**src/rtl/baud_gen_pkg.sv**
```systemverilog
// Shared constants, the phase-width helper and a divisor table for baud_gen.
// The divisor table assumes a 16x oversampled tick at the board clock.
package baud_pkg;

  localparam int BAUD_WIDTH_DEF = 16;
  localparam int BAUD_OSR_DEF   = 16;
  localparam int BOARD_CLK_HZ   = 50_000_000;

  typedef enum logic [0:0] {
    RATE_9600   = 1'b0,
    RATE_115200 = 1'b1
  } baud_rate_e;

  // Tick-rate divisors (TICK period = DIV+1) for each standard rate.
  localparam logic [BAUD_WIDTH_DEF-1:0] DIV_TABLE [2] = '{
    BAUD_WIDTH_DEF'(BOARD_CLK_HZ / (9600 * BAUD_OSR_DEF) - 1),
    BAUD_WIDTH_DEF'(BOARD_CLK_HZ / (115200 * BAUD_OSR_DEF) - 1)
  };

  function automatic int log2(input int value);
    int result = 0;
    for (int i = 0; i < 31; i++) begin
      if ((1 << i) < value) result = i + 1;
    end
    return result;
  endfunction

endpackage

```
**src/rtl/baud_gen_if.sv**
```systemverilog
// Control and status bundle of baud_gen. sync/bit_tick exist only when
// BAUD_GEN_OSR_EN is defined.
interface baud_gen_if
  import baud_pkg::*;
#(
  parameter int WIDTH = BAUD_WIDTH_DEF
);

  logic             en;
  logic [WIDTH-1:0] div;
  logic [WIDTH-1:0] o;
  logic             tick;
  logic             baud_out;

`ifdef BAUD_GEN_OSR_EN
  logic sync;
  logic bit_tick;

  modport master (output en, div, sync, input o, tick, baud_out, bit_tick);
  modport slave  (input en, div, sync, output o, tick, baud_out, bit_tick);
`else
  modport master (output en, div, input o, tick, baud_out);
  modport slave  (input en, div, output o, tick, baud_out);
`endif

endinterface

```
**src/rtl/baud_gen_wrap_counter.sv**
```systemverilog
// Modulo counter (modulus max_val+1) with enable, priority load and a
// registered one-cycle wrap strobe.
module wrap_counter #(
  parameter int W = 4
) (
  input  logic         clk,
  input  logic         reset,
  input  logic         en,
  input  logic         load,
  input  logic [W-1:0] load_val,
  input  logic [W-1:0] max_val,
  output logic [W-1:0] count,
  output logic         wrap
);

  // max_val may only change while count is zero, so count never passes it.
  always_ff @(posedge clk) begin
    if (reset) begin
      count <= '0;
      wrap  <= 1'b0;
    end else if (load) begin
      count <= load_val;
      wrap  <= 1'b0;
    end else if (en && (count == max_val)) begin
      count <= '0;
      wrap  <= 1'b1;
    end else begin
      if (en) count <= count + W'(1);
      wrap <= 1'b0;
    end
  end

endmodule

```
**src/rtl/baud_gen.sv**
```systemverilog
// Programmable baud-rate generator: TICK every DIV+1 enabled cycles plus a
// BAUD_OUT square wave. BAUD_GEN_OSR_EN adds the SYNC-able BIT_TICK stage.
module baud_gen
  import baud_pkg::*;
#(
  parameter int WIDTH = BAUD_WIDTH_DEF,
  parameter int OSR   = BAUD_OSR_DEF
) (
  input logic     clk,
  input logic     reset,
  baud_gen_if.slave bus
);

  logic [WIDTH-1:0] cnt;
  logic [WIDTH-1:0] div_q;
  logic             tick;
  logic             baud_q;
  logic             sync_now;
  logic             wrap_now;

`ifdef BAUD_GEN_OSR_EN
  assign sync_now = bus.sync;
`else
  assign sync_now = 1'b0;
`endif

  assign wrap_now = bus.en && (cnt == div_q) && !sync_now;

  // The shadow divisor only reloads when cnt restarts from zero.
  always_ff @(posedge clk) begin
    if (reset) begin
      div_q  <= bus.div;
      baud_q <= 1'b0;
    end else if (sync_now || wrap_now) begin
      div_q <= bus.div;
      if (wrap_now) baud_q <= ~baud_q;
    end
  end

  wrap_counter #(.W(WIDTH)) u_cnt (
    .clk      (clk),
    .reset    (reset),
    .en       (bus.en),
    .load     (sync_now),
    .load_val ('0),
    .max_val  (div_q),
    .count    (cnt),
    .wrap     (tick)
  );

`ifdef BAUD_GEN_OSR_EN
  localparam int            PW        = log2(OSR);
  localparam logic [PW-1:0] PHASE_MID = PW'(OSR / 2);
  localparam logic [PW-1:0] PHASE_MAX = PW'(OSR - 1);

  logic [PW-1:0] phase;
  logic          bit_tick;

  // SYNC restarts the phase at mid-bit so BIT_TICK samples the bit centre.
  wrap_counter #(.W(PW)) u_phase (
    .clk      (clk),
    .reset    (reset),
    .en       (wrap_now),
    .load     (sync_now),
    .load_val (PHASE_MID),
    .max_val  (PHASE_MAX),
    .count    (phase),
    .wrap     (bit_tick)
  );

  assign bus.bit_tick = bit_tick;
`endif

  assign bus.o        = cnt;
  assign bus.tick     = tick;
  assign bus.baud_out = baud_q;

endmodule

```
**src/flat_wrapper.sv**
```systemverilog
// flat-port wrapper written by rule: the top's interface ports become plain ports
module baud_gen_flat import baud_pkg::*;
#(
  parameter int WIDTH = BAUD_WIDTH_DEF,
  parameter int OSR   = BAUD_OSR_DEF
)
  (clk, reset, bus_en, bus_div, bus_o, bus_tick, bus_baud_out);
  baud_gen_if #(.WIDTH(WIDTH)) bus_i ();
  input logic clk;
  input logic reset;
  input wire logic [$bits(bus_i.en)-1:0] bus_en;
  input wire logic [$bits(bus_i.div)-1:0] bus_div;
  output wire logic [$bits(bus_i.o)-1:0] bus_o;
  output wire logic [$bits(bus_i.tick)-1:0] bus_tick;
  output wire logic [$bits(bus_i.baud_out)-1:0] bus_baud_out;
  assign bus_i.en = bus_en;
  assign bus_i.div = bus_div;
  assign bus_o = bus_i.o;
  assign bus_tick = bus_i.tick;
  assign bus_baud_out = bus_i.baud_out;
  baud_gen #(.WIDTH(WIDTH), .OSR(OSR)) u_core (.clk(clk), .reset(reset), .bus(bus_i));
endmodule
```
**config.mk**
```make
export PLATFORM = ihp-sg13g2
export DESIGN_NAME = baud_gen_flat
export DESIGN_NICKNAME = d
export VERILOG_FILES = /design/src/rtl/baud_gen_pkg.sv /design/src/rtl/baud_gen_if.sv /design/src/rtl/baud_gen_wrap_counter.sv /design/src/rtl/baud_gen.sv /design/src/flat_wrapper.sv
export SDC_FILE = /design/constraint.sdc
export NUM_CORES = 1
export LEC_CHECK = 0
export BUFFER_PORTS_ARGS = -buffer_cell sg13g2_buf_1
export CAP_MARGIN = 0
export CORE_MARGIN = 20
export CORE_UTILIZATION = 54
export DETAILED_ROUTE_END_ITERATION = 10
export PLACE_DENSITY = 0.82
export SYNTH_ARGS = -nofsm -noshare
export SYNTH_HDL_FRONTEND = slang
export SYNTH_SLANG_ARGS = --single-unit
```
**constraint.sdc**
```tcl
create_clock -name clk -period 1.4 [get_ports clk]
set_input_delay 0.28 -clock clk [delete_from_list [all_inputs] [get_ports clk]]
set_output_delay 0.28 -clock clk [all_outputs]
set_load 0.01 [all_outputs]
```
==> results_dict.tcl, run 1 <==
set metrics [dict create \
    synthMostInstantiatedCell "dfrbpq_1" \
    rsz0062_at_grt "false" \
    clk_pin_slew_ns 0.04 \
    holdPathEnd "u_core.u_cnt.wrap" \
    setup-violations-final 0 \
    fp.dieArea_um2 12900 \
    wl_per_cell_um 20.5 \
    fin_crit_ns 1.28 \
    hp-start "reset" \
    syn_avg_cell_area_um2 21.7 \
    maxCapViolations 0 \
    die_w_um 114 \
    hold_class "primary input to register" \
    finalMaxSlewViolations 0 \
    fin_crit_sh_pct 91.4 \
    setup_tns_ns 0 \
    fin_nets 246 \
    antenna_cells 0 \
    htreeDepth 3 \
    clock_skew_ns 0.00493 \
    synth_cells 135 \
    crit_required_ns 1.50 \
    synth_top_area_share_pct 56.8 \
    status "complete, no violations" \
    wirelength_metal2_um 2700 \
    cp-start-kind "register" \
    peakVddDrop_v 0.00361 \
    worstHoldPathCells 2 \
    wl_metal3_um 2010 \
    area_growth_pct 25.1 \
    drc 0 \
    initial_core_util_pct 58.7 \
    ios 37 \
    fmax_ghz 0.781 \
    p_leak_nw 101 \
    firstDrtPassIters 3 \
    p_per_area_nw_per_um2 540 \
    syn_area_um2 2930 \
    vias 1118 \
    worstMarginPinSlew_ns 0.246 \
    grt_max_degree 9 \
    dr_wl_metal4_um 19 \
    yosysUniqueCellTypes 21 \
    slew_headroom_pct 90.2 \
    yosys_register_bits 34 \
    cp-end-kind "register" \
    yosysTopAreaCell "dfrbpq_1" \
    worstPathCellList "xnor2_1, nand4_1, nor3_2, a21o_2, buf_2, buf_1, nor2_1" \
    cts_tree "built" \
    drive_above_1_share_pct 7.79 \
    ys.flop_type "dfrbpq_1" \
    yosysSeqAreaShare_pct 56.8 \
    cts_buffers 9 \
    hpwl_um 3840 \
    slowest_stage "dfrbpq_1" \
    arrival_ns 1.38 \
    worstReg2RegEnd "u_core.u_cnt.count[9]" \
    r2r_start "u_core.u_cnt.count[15]" \
    drv_fanout 0 \
    cts.sink_count 34 \
    r2r_slack_ns 0.12 \
    grt_pass1_wl_um 7470 \
    finalHoldViolCount 0 \
    fp.coreArea_um2 5000 \
    gp_congestion 0.493 \
    port_buffers 36 \
    cts_root_buf "buf_4" \
    crit_fanout 8 \
    power_w 0.00198 \
    yosys_warnings 1 \
    rows 18 \
    ctsLongestPathBuffers 2 \
    ys_top_cells_by_count "dfrbpq_1, xnor2_1, mux2_1, nor2_1, xor2_1" \
    vias_per_cell 4.84 \
    clock_latency_ns 0.22 \
    drt_iter0_markers 36 \
    rr_worst_depth 7 \
    grt_pass1_vias 1240 \
    cp_slowest_stage_delay_ns 0.21 \
    taps 0 \
    grtUsageTotal_pct 5.59 \
    die-height_um 114 \
    path_class "register to register" \
    antenna_found_initial 0 \
    grt.overflow.total 0 \
    synthTopCellsByArea "dfrbpq_1, mux2_1, xnor2_1" \
    final_antenna_net_count 0 \
    wl_um 4730 \
]
## sequential cells by signal (all words and copies together) (netlist names)
register,count
u_core.div_q,16
u_core.u_cnt.count,16
u_core.bus.baud_out,1
u_core.u_cnt.wrap,1
## per-layer routing
layer / track usage, % / share of wire (%) / up-vias
Metal3: 8.78 / 43 / 4
Metal5: 0 / 0 / -
Metal1: - / - / 631
Metal4: 0 / 0.40 / 0
Metal2: 14.2 / 57 / 483
## layout make-up
type	instances	area, um2
sequential	34	1670
fill	221	1330
multi-input combinational	94	1190
timing repair buffer	52	388
tie	34	247
clock buffer	9	131
clock inverter	6	32.7
inverter	2	10.9
## worst max-delay path by stage
stage / cells after the start / startpoint / end / slack (ns)
after detailed placement: 7 / u_core.u_cnt.count[15] / u_core.u_cnt.count[10] / 0.02
after floorplan: 7 / u_core.u_cnt.count[10] / u_core.div_q[10] / 0.18
final: 7 / u_core.u_cnt.count[15] / u_core.u_cnt.count[9] / 0.12
after global routing: 7 / u_core.u_cnt.count[4] / u_core.u_cnt.count[10] / 0.02
after global placement: 7 / u_core.u_cnt.count[15] / u_core.u_cnt.count[9] / 0.05
after CTS: 7 / u_core.u_cnt.count[15] / u_core.u_cnt.count[9] / 0.008
## worst max-delay path, delay by kind of cell, from the launching register on
family          cells  cell delay (ns)
xor+xnor            1             0.11
flops               1             0.21
simple gates        3             0.37
buf+inv             2             0.29
compound gates      1             0.18
## cells by family after synthesis
group | Yosys count | share of synthesized area [%]
and+or+nand+nor | 44 | 13.6
DFF | 34 | 56.8
xor gates and xnor gates | 32 | 15.8
muxes | 17 | 10.5
buffers and inverters | 6 | 2.60
AOI/OAI and AO/OA | 1 | 0.433
other | 1 | 0.248
## power breakdown
| group | internal, W | switching [W] |
|---|---|---|
| Clock | 0.000248 | 0.000237 |
| Sequential | 0.00136 | 0.0000212 |
| Combinational | 0.0000642 | 0.0000515 |
| Total | 0.00167 | 0.000310 |
## what timing repair did
| item | 4_1_cts | 5_1_grt |
|---|---|---|
| setup endpoints to repair | 0 | 28 |
| setup buffers | 0 | 0 |
| hold buffers | 0 | 0 |
| gates resized for setup | 0 | 2 |
## cell usage in the layout, fill, tap and decap left out
cell,netlist,final
a21o_2,0,1
and3_1,2,2
and4_1,1,1
buf_1,0,49
buf_2,2,2
buf_4,0,10
dfrbpq_1,34,34
inv_1,2,8
mux2_1,17,17
nand2_1,6,6
nand3_1,6,6
nand4_1,4,4
nor2_1,17,17
nor2_2,2,2
nor2b_1,1,1
nor3_1,2,1
nor3_2,0,1
nor4_1,1,1
nor4_2,1,1
or2_2,1,1
tiehi,1,34
xnor2_1,19,19
xor2_1,13,13
## stage by stage
step / util, % / hold slack, ns / area, um2 / worst slack, ns / instances
after floorplan: - / 0.307 / 3170 / 0.185 / 168
after global placement: 69.9 / 0.317 / 3490 / 0.0503 / 216
after detailed placement: 69.9 / 0.319 / 3490 / 0.0239 / 216
after CTS: 73.2 / 0.219 / 3660 / 0.00820 / 231
after global routing: 73.4 / 0.211 / 3670 / 0.0239 / 231
final: 73.4 / 0.225 / 3670 / 0.120 / 231
Power figures use the tool's default switching activity.
==> run 2: changes to the inputs <==
==> constraint.sdc (replaced) <==
create_clock -name clk -period 1.4 [get_ports clk]
set_input_delay 0.21 -clock clk [delete_from_list [all_inputs] [get_ports clk]]
set_output_delay 0.21 -clock clk [all_outputs]
set_load 0.01 [all_outputs]
==> run 2 against run 1 <==
  * Flip-flop and latch count is the same
  * Design area shrank 0.20%
  * Core utilization decreased by 0.15 points
  * Non-clock buffer count unchanged
  * Sequential power is essentially flat
  * Combinational power about the same
  * Setup slack worse by 0.014 ns
  * Power fell by 0.22%
  * Routed wire length rose by 6.1%
  * Global-route usage increased by 0.20 points
  * Clock power down 1%
  * Critical path type unchanged
  * Critical endpoint is now u_core.div_q[13]
==> results_dict.tcl, run 2 (synthesized netlist as in run 1, its figures left out) <==
set metrics [dict create \
    rr_worst_depth 6 \
    r2r_slack_ns 0.11 \
    fp.coreArea_um2 5000 \
    clock_latency_ns 0.22 \
    wl_per_cell_um 21.7 \
    clock_skew_ns 0.00296 \
    finalHoldViolCount 0 \
    fillers 231 \
    antenna_found_initial 0 \
    post-cts-setup-buffers 0 \
    grt.overflow.total 0 \
    gp_congestion 0.496 \
    port_buffers 36 \
    rsz0062_at_grt "false" \
    multi_input_area_um2 1180 \
    drive_above_1_share_pct 7.36 \
    firstDrtPassIters 4 \
    worstMarginPinSlew_ns 0.265 \
    die_w_um 114 \
    drt_iter0_markers 61 \
    grt_max_degree 9 \
    slew_headroom_pct 89.4 \
    fin_crit_ns 1.29 \
    cts.sink_count 34 \
    area_growth_pct 24.8 \
    antenna_cells 0 \
    status "complete, no violations" \
    layout_common_cells "buf_1, dfrbpq_1, tiehi" \
    cp-end-kind "register" \
    placed_cells 216 \
    p_leak_nw 99.5 \
    fin_crit_sh_pct 92.4 \
    final_cells 231 \
    ctsLongestPathBuffers 2 \
    crit_required_ns 1.50 \
    cp-start-kind "register" \
    setup-violations-final 0 \
    maxCapViolations 0 \
    setup_tns_ns 0 \
    hold_class "primary input to register" \
    finalMaxSlewViolations 0 \
    drc 0 \
    post_cts_resized 0 \
    fin_nets 246 \
    die-height_um 114 \
    grtUsageTotal_pct 5.79 \
    final_antenna_net_count 0 \
    clk_pin_slew_ns 0.04 \
    crit_fanout 8 \
    wl_um 5020 \
    cp_slowest_stage_delay_ns 0.21 \
    htreeDepth 3 \
    vias 1109 \
    grt_pass1_wl_um 7730 \
    dp_slack_ns 0.0809 \
    final_common_cell "buf_1" \
    worstPathCellList "xnor2_1, nand4_1, nor3_1, a21o_1, buf_2, mux2_1" \
    ios 37 \
    regArea_um2 1670 \
    top_regs "u_core.div_q (16), u_core.u_cnt.count (16)" \
    slowest_stage "dfrbpq_1" \
    cts_buffers 9 \
    vias_per_cell 4.80 \
    rows 18 \
    worstHoldPathCells 2 \
    path_class "register to register" \
    taps 0 \
    fp.dieArea_um2 12900 \
    peakVddDrop_v 0.00321 \
    grt_pass1_vias 1182 \
    drv_fanout 0 \
    postCtsHoldBufs 0 \
    hpwl_um 4200 \
    cts_tree "built" \
    p_per_area_nw_per_um2 540 \
    fmax_ghz 0.773 \
    initial_core_util_pct 58.7 \
    worst_slack_ns 0.106 \
    arrival_ns 1.39 \
    cts_root_buf "buf_4" \
]
-- run 2: cell type report --
class | count | share of cell area, %
sequential | 34 | 45.5
multi-input combinational | 94 | 32.3
timing repair buffer | 52 | 10.7
tie | 34 | 6.74
clock buffer | 9 | 3.57
clock inverter | 6 | 0.892
inverter | 2 | 0.297
-- run 2: stage by stage --
step                      instance area (um2)  util (%)  total power [W]  hold WS [ns]
final                                    3660      73.2          0.00198         0.166
after global routing                     3660      73.2          0.00205         0.144
after CTS                                3650      73.1          0.00199         0.159
after detailed placement                 3490      69.8          0.00151         0.320
after global placement                   3490      69.8          0.00150         0.317
after floorplan                          3170         -          0.00148         0.266
-- run 2: power breakdown --
group	switching (W)	total (W)	internal (W)
registers	0.0000231	0.00138	0.00136
clock network	0.000231	0.000479	0.000248
logic	0.0000517	0.000116	0.0000642
-- run 2: worst paths after layout --
| check | from | endpoint |
|---|---|---|
| max | u_core.u_cnt.count[15] | u_core.div_q[13] |
| min | reset | u_core.u_cnt.wrap |
| max reg2reg | u_core.u_cnt.count[15] | u_core.div_q[13] |
| min reg2reg | u_core.div_q[1] | u_core.div_q[1] |
-- run 2: metal layers --
metal   share of wire [%]  track usage, %  vias to the layer above  routed length [um]
Metal1                  -               -                      628                   -
Metal2                 58            15.8                      471                2920
Metal3                 41            8.32                       10                2060
Metal4               0.94               0                        0                  47
Metal5                  0               0                        -                   0
-- run 2: critical path: cells and delay by family (launching register included) --
family / cells / cell delay [ns]
buffers and inverters: 1 / 0.17
DFF: 1 / 0.21
xor gates and xnor gates: 1 / 0.11
muxes: 1 / 0.19
and+or+nand+nor: 2 / 0.30
AOI/OAI and AO/OA: 1 / 0.20
==> run 3: changes to the inputs <==
Settings changed: ABC_AREA from default to 1.
==> run 3 against run 2 <==
  * Largest power group unchanged
  * Core utilization grew 3.7 points
  * Combinational power is essentially flat
  * Global-route usage grew 0.63 points
  * Critical path type unchanged
==> results_dict.tcl, run 3 <==
set metrics [dict create \
    cp-end-kind "register" \
    die_w_um 113 \
    yosysSeqAreaShare_pct 57.4 \
    wl_um 5510 \
    fin_nets 290 \
    area_growth_pct 31.6 \
    dr_wl_metal4_um 152 \
    crit_required_ns 1.49 \
    fin_crit_ns 1.40 \
    cts_root_buf "buf_4" \
    ys.flop_type "dfrbpq_1" \
    synth.mux.area_fraction_pct 6.88 \
    yosysUniqueCellTypes 25 \
    clk_pin_slew_ns 0.04 \
    cp-start-kind "register" \
    synthTopCellsByArea "dfrbpq_1, mux2_1, nor2_1" \
    wl_per_cell_um 20.0 \
    top_regs "u_core.div_q (16), u_core.u_cnt.count (16)" \
    synth_cells 169 \
    final_common_cell "buf_1" \
    slew_headroom_pct 91.2 \
    grt_pass1_wl_um 8600 \
    rr_worst_depth 10 \
    rsz0062_at_grt "true" \
    synth_top_area_share_pct 57.4 \
    crit_fanout 4 \
    yosysTopAreaCell "dfrbpq_1" \
    cp_slowest_stage_delay_ns 0.20 \
    drt_iter0_markers 56 \
    synth_comb_area_leader "simple AND/OR/NAND/NOR gates" \
    drv_fanout 0 \
    maxCapViolations 0 \
    grt_max_degree 9 \
    arrival_ns 1.49 \
    fmax_ghz 0.715 \
    fp.coreArea_um2 4960 \
    ctsLongestPathBuffers 2 \
    cpLargestDelayFamily "simple AND/OR/NAND/NOR gates" \
    hpwl_um 4530 \
    clock_latency_ns 0.22 \
    synth-xor-area-share_pct 3.50 \
    wirelength_metal2_um 2940 \
    layout_common_cells "buf_1, tiehi, inv_1" \
    slowest_stage "dfrbpq_2" \
    crit_start "u_core.u_cnt.count[0]" \
    cts.sink_count 34 \
    vias 1362 \
    p_leak_nw 90.4 \
    grt.overflow.total 0 \
    postCtsHoldBufs 0 \
    path_buf_inv 2 \
    antenna_found_initial 0 \
    hold_class "primary input to register" \
    yosys_register_bits 34 \
    regArea_um2 1680 \
    path_class "register to register" \
    gp_congestion 0.505 \
    worstReg2RegEnd "u_core.u_cnt.count[14]" \
    finalHoldViolCount 0 \
    yosys_warnings 1 \
    synthMostInstantiatedCell "dfrbpq_1" \
    cp.depth 10 \
    r2r_start "u_core.u_cnt.count[0]" \
    die-height_um 113 \
    syn_area_um2 2900 \
    final_antenna_net_count 0 \
    wl_metal3_um 2420 \
    synthSimpleGateAreaFrac_pct 22.1 \
    syn_avg_cell_area_um2 17.2 \
    p_per_area_nw_per_um2 517 \
    cts_buffers 9 \
    initial_core_util_pct 58.4 \
    r2r_slack_ns 0.001 \
    firstDrtPassIters 4 \
    multi_input_area_um2 1110 \
    vias_per_cell 4.95 \
    finalMaxSlewViolations 0 \
    final_core_util_pct 76.9 \
    worstPathCellList "nand2_2, nor2b_2, nand4_1, nor3_2, nand4_1, buf_4, nor3_2, buf_1, o21ai_1, nor2b_1" \
    fillers 226 \
    port_buffers 36 \
    rows 18 \
    htreeDepth 3 \
    grtUsageTotal_pct 6.42 \
    worstMarginPinSlew_ns 0.220 \
    grt_pass1_vias 1391 \
    status "complete, no violations" \
    drc 0 \
    peakVddDrop_v 0.00519 \
    synth_compound_area_share_pct 4.38 \
    taps 0 \
    ys_top_cells_by_count "dfrbpq_1, nor2_1, inv_1, nand2_1, nor3_1" \
    cts_tree "built" \
    whs_ns 0.154 \
    fin_crit_sh_pct 99.9 \
    clock_skew_ns 0.00418 \
    antenna_cells 0 \
    setup-violations-final 0 \
    fp.dieArea_um2 12800 \
    drive_above_1_share_pct 11.6 \
    crit_end "u_core.u_cnt.count[14]" \
    ios 37 \
]
[run 3: cell families after synthesis]
group / after synthesis
DFF: 34
other: 1
xor gates and xnor gates: 7
and+or+nand+nor: 76
muxes: 11
AOI/OAI and AO/OA: 13
buffers and inverters: 27
[run 3: layout make-up]
| cell class | count | area share (%) |
|---|---|---|
| sequential | 34 | 43.9 |
| multi-input combinational | 107 | 29.1 |
| timing repair buffer | 62 | 13.0 |
| tie | 34 | 6.46 |
| clock buffer | 9 | 3.42 |
| inverter | 23 | 3.28 |
| clock inverter | 6 | 0.856 |
[run 3: worst min-delay path by stage]
stage / from / to / slack, ns / cells after the start
after floorplan: reset / u_core.u_cnt.wrap / 0.27 / 1
after global placement: u_core.bus.baud_out / u_core.bus.baud_out / 0.27 / 1
after detailed placement: u_core.bus.baud_out / u_core.bus.baud_out / 0.28 / 1
after CTS: bus_div[14] / u_core.div_q[14] / 0.15 / 3
after global routing: bus_div[14] / u_core.div_q[14] / 0.15 / 3
final: bus_div[14] / u_core.div_q[14] / 0.15 / 3
[run 3: power by group]
| part | switching, W | internal, W |
|---|---|---|
| logic | 0.0000612 | 0.0000579 |
| clock network | 0.000226 | 0.000248 |
| registers | 0.0000207 | 0.00136 |
| total | 0.000308 | 0.00166 |
[run 3: through the flow]
stage               setup WS [ns]  cells  TNS, ns  power (W)  cell area [um2]
floorplan                  0.0971    202        0    0.00146             3140
global placement          0.00143    250        0    0.00150             3520
detailed placement        -0.0807    250   -0.217    0.00151             3520
CTS                        0.0330    266        0    0.00197             3700
global route               -0.162    275   -0.427    0.00204             3820
finish                    0.00104    275        0    0.00197             3820
[run 3: metal layers]
layer	track usage, %	share of wire [%]	vias up
Metal5	0	0	-
Metal4	0.267	2.8	0
Metal3	9.70	44	26
Metal2	16.6	53	586
Metal1	-	-	750
[run 3: worst register-to-register path, stage by stage, from the launching register on]
cell	delay, ns
dfrbpq_2	0.20
nand2_2	0.07
nor2b_2	0.06
nand4_1	0.18
nor3_2	0.14
nand4_1	0.11
buf_4	0.11
nor3_2	0.16
buf_1	0.11
o21ai_1	0.06
nor2b_1	0.07
[run 3: repair_timing]
item / 4_1_cts / 5_1_grt
endpoints found under the hold margin: 0 / 0
setup endpoints to repair: 2 / 19
gates resized for setup: 0 / 14
pin swaps: 0 / 6
setup buffers: 1 / 9
